### src/rtl/deser_rr_ctrl.sv
// Round-robin controller that shares one serial-to-parallel deserializer among N serial lanes.
// One lane is granted per word; the parallel result is returned tagged with its source index.
module deser_rr_ctrl #(
    parameter int unsigned N       = 4,
    parameter int unsigned DESER_W = 8,
    parameter int unsigned TIMEOUT = 16,
    parameter int unsigned ID_W    = $clog2(N)
) (
    input  logic               clk_i,
    input  logic               rst_n_i,
    input  logic [N-1:0]       req_i,
    input  logic [N-1:0]       data_val_i,
    input  logic [N-1:0]       data_i,
    output logic [N-1:0]       gnt_o,
    output logic               ser_data_o,
    output logic               ser_data_val_o,
    input  logic [DESER_W-1:0] deser_data_i,
    input  logic               deser_data_val_i,
    output logic [DESER_W-1:0] word_o,
    output logic [ID_W-1:0]    word_id_o,
    output logic               word_val_o,
    output logic               timeout_o,
    output logic               busy_o
);

    localparam int unsigned CntW = (DESER_W > 1) ? $clog2(DESER_W) : 1;

    typedef enum logic [1:0] {StIdle, StStream, StWait} state_e;

    state_e             state_q, state_d;
    logic [ID_W-1:0]    ptr_q, ptr_d;
    logic [ID_W-1:0]    id_q, id_d;
    logic [N-1:0]       gnt_q, gnt_d;
    logic [CntW-1:0]    bit_cnt_q, bit_cnt_d;
    logic [7:0]         wait_cnt_q, wait_cnt_d;
    logic [DESER_W-1:0] word_q, word_d;
    logic [ID_W-1:0]    word_id_q, word_id_d;
    logic               word_val_q, word_val_d;
    logic               timeout_q, timeout_d;
    logic [ID_W-1:0]    winner;
    logic [ID_W-1:0]    cand;

    // Scan from the farthest offset down so the lane closest after the pointer wins.
    always_comb begin
        winner = ptr_q;
        cand   = ptr_q;
        for (int unsigned off = N; off > 0; off--) begin
            cand = ID_W'((ptr_q + off) % N);
            if (req_i[cand]) begin
                winner = cand;
            end
        end
    end

    always_comb begin
        state_d        = state_q;
        ptr_d          = ptr_q;
        id_d           = id_q;
        gnt_d          = gnt_q;
        bit_cnt_d      = bit_cnt_q;
        wait_cnt_d     = wait_cnt_q;
        word_d         = word_q;
        word_id_d      = word_id_q;
        word_val_d     = 1'b0;
        timeout_d      = 1'b0;
        ser_data_val_o = 1'b0;
        ser_data_o     = 1'b0;

        unique case (state_q)
            StIdle: begin
                if (|req_i) begin
                    gnt_d         = '0;
                    gnt_d[winner] = 1'b1;
                    ptr_d         = winner;
                    id_d          = winner;
                    state_d       = StStream;
                end
            end
            StStream: begin
                ser_data_val_o = data_val_i[id_q];
                ser_data_o     = data_val_i[id_q] & data_i[id_q];
                if (data_val_i[id_q]) begin
                    if (bit_cnt_q == CntW'(DESER_W - 1)) begin
                        bit_cnt_d  = '0;
                        wait_cnt_d = '0;
                        gnt_d      = '0;
                        state_d    = StWait;
                    end else begin
                        bit_cnt_d = bit_cnt_q + 1'b1;
                    end
                end
            end
            StWait: begin
                // A result arriving on the last allowed cycle beats the timeout.
                if (deser_data_val_i) begin
                    word_d     = deser_data_i;
                    word_id_d  = id_q;
                    word_val_d = 1'b1;
                    wait_cnt_d = '0;
                    state_d    = StIdle;
                end else if (wait_cnt_q == 8'(TIMEOUT - 1)) begin
                    word_id_d  = id_q;
                    timeout_d  = 1'b1;
                    wait_cnt_d = '0;
                    state_d    = StIdle;
                end else begin
                    wait_cnt_d = wait_cnt_q + 1'b1;
                end
            end
            default: state_d = StIdle;
        endcase
    end

    always_ff @(posedge clk_i or negedge rst_n_i) begin
        if (!rst_n_i) begin
            state_q    <= StIdle;
            ptr_q      <= ID_W'(N - 1);
            id_q       <= '0;
            gnt_q      <= '0;
            bit_cnt_q  <= '0;
            wait_cnt_q <= '0;
            word_q     <= '0;
            word_id_q  <= '0;
            word_val_q <= 1'b0;
            timeout_q  <= 1'b0;
        end else begin
            state_q    <= state_d;
            ptr_q      <= ptr_d;
            id_q       <= id_d;
            gnt_q      <= gnt_d;
            bit_cnt_q  <= bit_cnt_d;
            wait_cnt_q <= wait_cnt_d;
            word_q     <= word_d;
            word_id_q  <= word_id_d;
            word_val_q <= word_val_d;
            timeout_q  <= timeout_d;
        end
    end

    assign gnt_o      = gnt_q;
    assign word_o     = word_q;
    assign word_id_o  = word_id_q;
    assign word_val_o = word_val_q;
    assign timeout_o  = timeout_q;
    assign busy_o     = (state_q != StIdle);

endmodule
### config.mk
export PLATFORM = asap7
export DESIGN_NAME = deser_rr_ctrl
export DESIGN_NICKNAME = d
export VERILOG_FILES = /design/src/rtl/deser_rr_ctrl.sv
export SDC_FILE = /design/constraint.sdc
export NUM_CORES = 1
export LEC_CHECK = 0
export BUFFER_PORTS_ARGS = -buffer_cell BUFx2_ASAP7_75t_R
export CORE_MARGIN = 1.5
export CORE_UTILIZATION = 55
export CORNER = TC
export DETAILED_ROUTE_END_ITERATION = 7
export PLACE_DENSITY = 0.8
export SLEW_MARGIN = 15
export SYNTH_ARGS = -nofsm -noshare
export SYNTH_HDL_FRONTEND = slang
export SYNTH_SLANG_ARGS = --single-unit
export TNS_END_PERCENT = 100
### constraint.sdc
# times in ps, capacitances in fF
create_clock -name clk_i -period 340 [get_ports clk_i]
set_input_delay 34 -clock clk_i [delete_from_list [all_inputs] [get_ports clk_i]]
set_output_delay 34 -clock clk_i [all_outputs]
set_load 2 [all_outputs]
* Word-level counts from Yosys, hierarchy flattened *
Cells that the tools add are included.

storage, ports and cells
  register bits = 33
  word-level logic and storage cells = 89

operators by class
  $add $sub $neg = 6
  $lt $le $gt $ge = 7
  equal/unequal tests = 8
  mux-type cells = 43
  bitwise gates (word level) = 1
  reduce and logical (&&, ||, !) cells = 14

operator list
  cell                 count
  $mux 8               4
  $mux 2               11
  $lt 2x3->1 const B   6
  $pmux 8 s2           1
  $mux 1               14
  $bmux 1 s2           6
  $mux 4               3
  $add 8x1->8 const B  1
  $eq 8x4->1 const B   1
  $pmux 4 s2           1
  $reduce_and 2->1     4
  $reduce_and 4->1     2
  $reduce_bool 2->1    4
  $ne 2x2->1 const B   3
  $pmux 2 s3           1
  $add 2x1->2 const B  2
  $add 2x2->2 const B  2
  $reduce_or 4->1      1
  $add 3x1->3 const B  1
  $eq 3x3->1 const B   1
  $mux 3               1
  $ne 3x3->1 const B   1
  $reduce_and 3->1     1
  $demux 1 s2          1
  other kinds (6)      6

* Logic depth before layout (Yosys ltp) *
Gate-level depths: netlist (run 1).

  word-level depth = 13
  gate-level depth with buffers = 7
  gate-level depth less buffers = 4

* Worst setup path before layout (run 1) *
No wires, ideal clock.

  path kind = reg2reg
  start point = register wait_cnt_q[1]
  end point = register wait_cnt_q[5]
  setup time = 21.2 ps
  data arrival time = 242.0 ps
  data required time = 318.8 ps
  setup slack = 76.8 ps
  cell stages (with the launch flop) = 5
  buffers on the path = 0
  path through = DFFASRHQNx1 -> OR4x2 -> OR4x2 -> XOR2x2 -> AND3x1

between the ends
  longest elaborated chain between the ends = 4

ends and longest elaborated chain
  item                                       RTL line  text
  from (decl)                                35        logic [7:0] wait_cnt_q, wait_cnt_d;
  from (signal assigned)                     132       wait_cnt_q <= wait_cnt_d;
  $add 8x1->8 or $eq 8x4->1 (tied branches)  107, 101
  $mux 8 (*)                                 101       end else if (wait_cnt_q == 8'(TIMEOUT - 1)) begin
  $mux 8 (*)                                 95        if (deser_data_val_i) begin
  $pmux 8 s2 (*)                             69        unique case (state_q)

Mark *: on every way between the ends. The rest lies on a longest branch, timed or not.
A chain may end at the register's enable or synchronous reset.

* Worst setup path after layout (run 1) *
  start point = register id_q[0]
  end point = output port ser_data_o

between the ends
  longest elaborated chain between the ends = 4

ends and longest elaborated chain
  item                          RTL line  text
  from (decl)                   32        logic [ID_W-1:0] id_q, id_d;
  from (signal assigned)        129       id_q <= id_d;
  $bmux 1 s2                    81        ser_data_o = data_val_i[id_q] & data_i[id_q];
  $mux 1 (implied by the code)  81
  $and 1x1->1 (*)               81
  $mux 1 (*)                    69
  to (decl)                     15        output logic ser_data_o,

Mark *: on every way between the ends. The rest lies on a longest branch, timed or not. The select of a mux whose other input is x is not followed.

==> impl_metrics.json, run 1 <==
{
  "clk_transition_reported_paths_ps": 34,
  "synth.cell_area_um2": 26.4,
  "power_leakage_nw": 21.6,
  "firstDrtPassIters": 2,
  "synthFlopType": "DFFASRHQNx1_ASAP7_75t_R",
  "clk_latency_ps": 53,
  "maxSlewHeadroom_pct": 53.4,
  "async_reset_ff_share_pct": 100,
  "dieArea_um2": 98.5,
  "startpoint_type": "flop",
  "biggest_fanout_along_the_worst_timing_path": 9,
  "status": "finished clean",
  "clkPwrFrac_pct": 12.6,
  "cp_data_arrival_time_ps": 285,
  "detail_route.drc_violations": 0,
  "site_row_count": 25,
  "place.port_buffers": 41,
  "seq_power_share_pct": 39.8,
  "boundaryPins": 42,
  "post_drt_wl_per_cell_um": 1.52,
  "cts_htree_levels": 2,
  "first_global_vias": 1918,
  "crit_required_ps": 306,
  "max_clock_freq_mhz": 3130,
  "globalRouteOverflowTotal": 0,
  "internal-power_w": 0.000300,
  "cts_sinks": 33,
  "max_cap_violations": 0,
  "final_antenna_net_count": 0,
  "drtIter0Drc": 23,
  "holdWs_ps": 0.805,
  "global_route_wire_length_before_repair_um": 835,
  "hold_violations": 0,
  "groute.usage.overall_pct": 6.39,
  "cts.path.max_buffers": 2,
  "final.setup.worst_slack_ps": 20.7,
  "count_of_distinct_cell_types_in_the_synthesized_netlist": 32,
  "timing.critical_path.to_type": "output pin",
  "holdCritPathClass": "primary input to asynchronous set/reset pin",
  "number_of_vias_in_the_routed_layout": 1993,
  "largest_net_degree_at_the_start_of_global_routing": 34,
  "cell_count_after_synthesis": 186,
  "clockRootBuffer": "BUFx2_ASAP7_75t_R",
  "setup_viol": 0,
  "drv_slew": 0,
  "cts_tree": "built",
  "worst_pin_slew_ps": 149,
  "fin_skew_ps": 5.36,
  "max-vdd-ir-drop_v": 0.00312,
  "routed_wirelength_um": 489,
  "floorplan.core_area_um2": 46.3,
  "power_per_cell_area_nw_per_um2": 15100,
  "fin_nets": 294,
  "die_height_um": 9.92,
  "power_frac_comb_pct": 47.6,
  "min_period_over_period_pct": 93.9,
  "antenna_cells_inserted": 0,
  "routabilityCongestion": 0.538,
  "final_standard_cell_count_with_taps_included_and_fillers_excluded": 322,
  "synthesis.yosys.warnings": 1,
  "place_worst_setup_slack_ps": 64.7,
  "tns_ps": 0,
  "fin_util_pct": 71.4,
  "floorplan.die.width_um": 9.92,
  "switching_pwr_w": 0.000201,
  "vias_per_cell": 6.19,
  "share_of_post_route_cells_with_drive_strength_above_1_pct": 33.1,
  "fin_crit_ps": 319,
  "unrepaired_setup_endpoints_after_global_routing": "no",
  "postSynthAreaPerCell_um2": 0.142,
  "cts_inserted_buffers": 5,
  "crit_type": "flop to output pin",
  "synth.ff_latch_count": 33,
  "cell_count_post_placement": 304,
  "p_sw_share_pct": 40.1,
  "seq_area_frac_synth_pct": 47.5,
  "dpl.hpwl_um": 366,
  "initial_core_utilization_pct": 56.9,
  "cts-resized-gates": 0,
  "syn2layout_area_growth_pct": 25.3
}
## per-stage QoR
stage	power (W)	cell area, µm²
2_1_floorplan	0.000385	27.8
3_5_place_dp	0.000434	31.7
6_report	0.000500	33.0
5_1_grt	0.000522	33.0
3_3_place_gp	0.000432	31.7
4_1_cts	0.000497	32.9
## layout make-up
cell class / count / area (µm²)
clock inverters: 3 / 0.262
well taps: 50 / 1.46
multi-input cells: 110 / 11.4
clock buffers: 5 / 0.365
inverters: 33 / 1.47
fillers: 253 / 13.3
repair buffers: 55 / 4.10
flip-flops and latches: 33 / 12.5
tie cells: 33 / 1.44
## synth_stat cells (4+ instances only)
cell type | instances | share of area, %
BUFx2_ASAP7_75t_R | 4 | 1.1
AO21x1_ASAP7_75t_R | 17 | 5.6
OA21x2_ASAP7_75t_R | 4 | 1.5
AO32x1_ASAP7_75t_R | 6 | 2.7
INVx1_ASAP7_75t_R | 32 | 5.3
NOR2x1_ASAP7_75t_R | 10 | 3.3
OR3x1_ASAP7_75t_R | 5 | 1.7
AND2x2_ASAP7_75t_R | 5 | 1.7
XOR2x2_ASAP7_75t_R | 5 | 3.0
OA211x2_ASAP7_75t_R | 5 | 2.2
AND3x1_ASAP7_75t_R | 7 | 2.3
OR5x1_ASAP7_75t_R | 4 | 1.8
DFFASRHQNx1_ASAP7_75t_R | 33 | 47
NAND2x1_ASAP7_75t_R | 16 | 5.3
## critical path, cell delays in order (launching register included)
cell and delay (ps):
DFFASRHQNx1_ASAP7_75t_R 93, NAND2x1_ASAP7_75t_R 15, OA211x2_ASAP7_75t_R 43, OR3x1_ASAP7_75t_R 40, AOI211x1_ASAP7_75t_R 17, BUFx2_ASAP7_75t_R 24
## power groups by stage
stage / clock network (W) / logic (W) / registers, W
6_report: 0.0000628 / 0.000238 / 0.000199
2_1_floorplan: 0 / 0.000196 / 0.000189
3_3_place_gp: 0 / 0.000229 / 0.000203
5_1_grt: 0.0000674 / 0.000252 / 0.000203
3_5_place_dp: 0 / 0.000231 / 0.000203
4_1_cts: 0.0000636 / 0.000233 / 0.000200
## cell usage in the layout (no fill, tap or decap), types with 3 or more instances in the layout
cell type / synthesis / layout
BUFx2_ASAP7_75t_R: 4 / 54
DFFASRHQNx1_ASAP7_75t_R: 33 / 33
TIEHIx1_ASAP7_75t_R: 1 / 33
INVx1_ASAP7_75t_R: 32 / 32
AO21x1_ASAP7_75t_R: 17 / 17
NAND2x1_ASAP7_75t_R: 16 / 16
NOR2x1_ASAP7_75t_R: 10 / 10
AND3x1_ASAP7_75t_R: 7 / 7
AO32x1_ASAP7_75t_R: 6 / 6
BUFx3_ASAP7_75t_R: 2 / 6
OA211x2_ASAP7_75t_R: 5 / 5
OR3x1_ASAP7_75t_R: 5 / 5
XOR2x2_ASAP7_75t_R: 5 / 5
AND2x2_ASAP7_75t_R: 5 / 5
OA21x2_ASAP7_75t_R: 4 / 4
OR5x1_ASAP7_75t_R: 4 / 4
OR4x1_ASAP7_75t_R: 3 / 3
OAI21x1_ASAP7_75t_R: 3 / 3
AND4x2_ASAP7_75t_R: 3 / 3
AOI21x1_ASAP7_75t_R: 3 / 3
## metal layers
| metal | vias up | track usage, % | wire length [µm] |
|---|---|---|---|
| M1 | 766 | - | - |
| M2 | 1054 | 12.9 | 161 |
| M3 | 141 | 12.1 | 233 |
| M4 | 32 | 3.20 | 62 |
| M5 | 0 | 3.23 | 31 |
| M6 | 0 | 0 | 0 |
| M7 | - | 0 | 0 |
## final timing paths
kind,from,end,slack (ps),depth (start not counted)
worst max-delay path,id_q[0],ser_data_o,21,5
worst min-delay path,rst_n_i,timeout_o,0.8,1
worst max register to register,wait_cnt_q[1],wait_cnt_q[7],65,4
worst min register to register,word_id_o[1],word_id_o[1],56,1
max in group asynchronous,rst_n_i,ptr_q[1],266,1
min in group clk_i,deser_data_i[3],word_o[3],9,3
## registers in the layout, summed over array words and instances, names as in the netlist
signal      count
wait_cnt_q      8
timeout_o       1
ptr_q           2
word_val_o      1
id_q            2
word_id_o       2
gnt_o           4
state_q         2
word_o          8
bit_cnt_q       3
## cell families after synthesis
group           synth area share [%]
compound gates                  17.2
xor+xnor                        3.04
buf+inv                         9.02
flops                           47.5
other cells                    0.166
simple gates                    23.1
## what timing repair did
action / 4_1_cts / 5_1_grt
setup buffers: 0 / 2
endpoints found under the setup margin: 0 / 1
hold buffers: 8 / 0
endpoints found under the hold margin: 8 / 0
Note: power is estimated with default switching activity, not from simulation.
==> inputs of run 2 (changes only) <==
CELL_PAD_IN_SITES_DETAIL_PLACEMENT = 1   (was unset)
CELL_PAD_IN_SITES_GLOBAL_PLACEMENT = 1   (was unset)
CORE_UTILIZATION = 45   (was 55)
CTS_BUF_LIST = BUFx8_ASAP7_75t_R   (was unset)
PLACE_DENSITY = 0.82   (was 0.8)
==> run 2 against run 1 <==
Global-route usage is 0.16 points higher. Sequential cell count stayed put. Clock skew is 2.9 ps lower. Total power is 4.6% higher. Register-to-register slack worse by 9 ps. Design area is 1.3% lower. Setup slack better by 3.9 ps. Non-clock buffer count is 11 lower. Largest cell class unchanged.
==> impl_metrics.json, run 2 (synthesis results as in run 1) <==
{
  "status": "finished clean",
  "number_of_vias_in_the_routed_layout": 1888,
  "post_drt_wl_per_cell_um": 1.81,
  "holdCritPathClass": "primary input to flop",
  "site_row_count": 27,
  "crit_type": "flop to output pin",
  "largest_net_degree_at_the_start_of_global_routing": 34,
  "power_leakage_nw": 21.2,
  "final_standard_cell_count_with_taps_included_and_fillers_excluded": 313,
  "cell_count_post_placement": 307,
  "fin_crit_ps": 315,
  "routabilityCongestion": 0.521,
  "highest_count_cells_in_the_layout_ignoring_fill_and_taps": "41 x BUFx2_ASAP7_75t_R, 33 x DFFASRHQNx1_ASAP7_75t_R, 33 x TIEHIx1_ASAP7_75t_R",
  "worst_setup_path_startpoint": "id_q[0]",
  "biggest_fanout_along_the_worst_timing_path": 10,
  "detail_route.drc_violations": 0,
  "share_of_post_route_cells_with_drive_strength_above_1_pct": 29.7,
  "cp_data_arrival_time_ps": 281,
  "tns_ps": 0,
  "worst_pin_slew_ps": 151,
  "number_of_fillers_in_the_final_layout": 426,
  "crit_required_ps": 306,
  "min_period_over_period_pct": 92.8,
  "routed_wirelength_um": 568,
  "cts_inserted_buffers": 5,
  "setup_viol": 0,
  "boundaryPins": 42,
  "dieArea_um2": 113,
  "cts_sinks": 33,
  "firstDrtPassIters": 3,
  "antenna_cells_inserted": 0,
  "clk_transition_reported_paths_ps": 14,
  "globalRouteOverflowTotal": 0,
  "max_cap_violations": 0,
  "unrepaired_setup_endpoints_after_global_routing": "no",
  "groute.usage.overall_pct": 6.55,
  "place.port_buffers": 41,
  "clk_latency_ps": 47,
  "worst_reg2reg_path_endpoint": "wait_cnt_q[6]",
  "layout_commonest_cell": "BUFx2_ASAP7_75t_R",
  "floorplan.core_area_um2": 55.5,
  "syn2layout_area_growth_pct": 23.7,
  "worst-r2r-setup-slack_ps": 56,
  "critPathCapture": "ser_data_o",
  "initial_core_utilization_pct": 47.5,
  "maxSlewHeadroom_pct": 52.9,
  "startpoint_type": "flop",
  "cts.path.max_buffers": 2,
  "hold_buffers": 0,
  "fin_skew_ps": 2.42,
  "max-vdd-ir-drop_v": 0.00407,
  "die_height_um": 10.7,
  "drv_slew": 0,
  "hold_violations": 0,
  "cts_post_setup_buffers_inserted": 0,
  "vias_per_cell": 6.03,
  "global_route_wire_length_before_repair_um": 918,
  "reg2reg_depth": 4,
  "cts-resized-gates": 0,
  "dpl.hpwl_um": 451,
  "timing.rr.start": "id_q[0]",
  "drtIter0Drc": 65,
  "fin_util_pct": 58.8,
  "fin_nets": 283,
  "cts_htree_levels": 2,
  "first_global_vias": 1883,
  "timing.critical_path.to_type": "output pin",
  "cts_tree": "built",
  "floorplan.die.width_um": 10.7,
  "clockRootBuffer": "BUFx8_ASAP7_75t_R",
  "final_antenna_net_count": 0,
  "power_per_cell_area_nw_per_um2": 16000,
  "max_clock_freq_mhz": 3170
}
[run 2: changes by cell type in the layout (fill, tap and decap cells not counted), sizes merged]
cell,previous run,this run
BUF,60,49
INV,36,34
[run 2: routing by layer]
layer / track usage (%) / routed length [µm] / vias to the layer above
M7: 0 / 0 / -
M6: 0 / 0 / 0
M5: 2.78 / 31 / 0
M4: 2.94 / 50 / 28
M3: 13.2 / 281 / 98
M2: 13.1 / 205 / 1020
M1: - / - / 742
[run 2: final cells by class]
cell class	instances	area [µm²]	area share, %
well taps	54	1.57	4.83
multi-input cells	110	11.4	35.0
clock buffers	5	0.875	2.68
flip-flops and latches	33	12.5	38.4
tie cells	33	1.44	4.43
repair buffers	44	3.25	9.97
clock inverters	1	0.0583	0.179
inverters	33	1.47	4.51
[run 2: metrics by stage]
step / power (W) / worst slack, ps / area, µm² / hold slack, ps
detailed placement: 0.000440 / 53.7 / 31.7 / 58.7
CTS: 0.000528 / 22.9 / 32.6 / 8.18
global placement: 0.000433 / 62.7 / 31.7 / 58.3
global route: 0.000547 / 11.7 / 32.6 / 7.00
floorplan: 0.000385 / 76.8 / 27.8 / 7.33
finish: 0.000523 / 24.6 / 32.6 / 9.14
[run 2: power breakdown]
part	leakage, nW	internal [W]	switching, W
clock	1.24	0.0000507	0.0000367
sequential	5.46	0.000160	0.0000409
combinational	14.5	0.000116	0.000119
[run 2: worst min path at each step]
stage / from / endpoint / depth (start not counted)
2_1_floorplan: rst_n_i / ptr_q[0] / 0
3_3_place_gp: word_id_o[1] / word_id_o[1] / 1
3_5_place_dp: word_id_o[0] / word_id_o[0] / 1
4_1_cts: deser_data_i[7] / word_o[7] / 2
5_1_grt: deser_data_i[7] / word_o[7] / 2
6_report: deser_data_i[7] / word_o[7] / 2
[run 2: worst max-delay path: stages (launching register included)]
cell and delay, ps:
DFFASRHQNx1_ASAP7_75t_R 93, NAND2x1_ASAP7_75t_R 15, OA211x2_ASAP7_75t_R 43, OR3x1_ASAP7_75t_R 41
AOI211x1_ASAP7_75t_R 18, BUFx2_ASAP7_75t_R 24
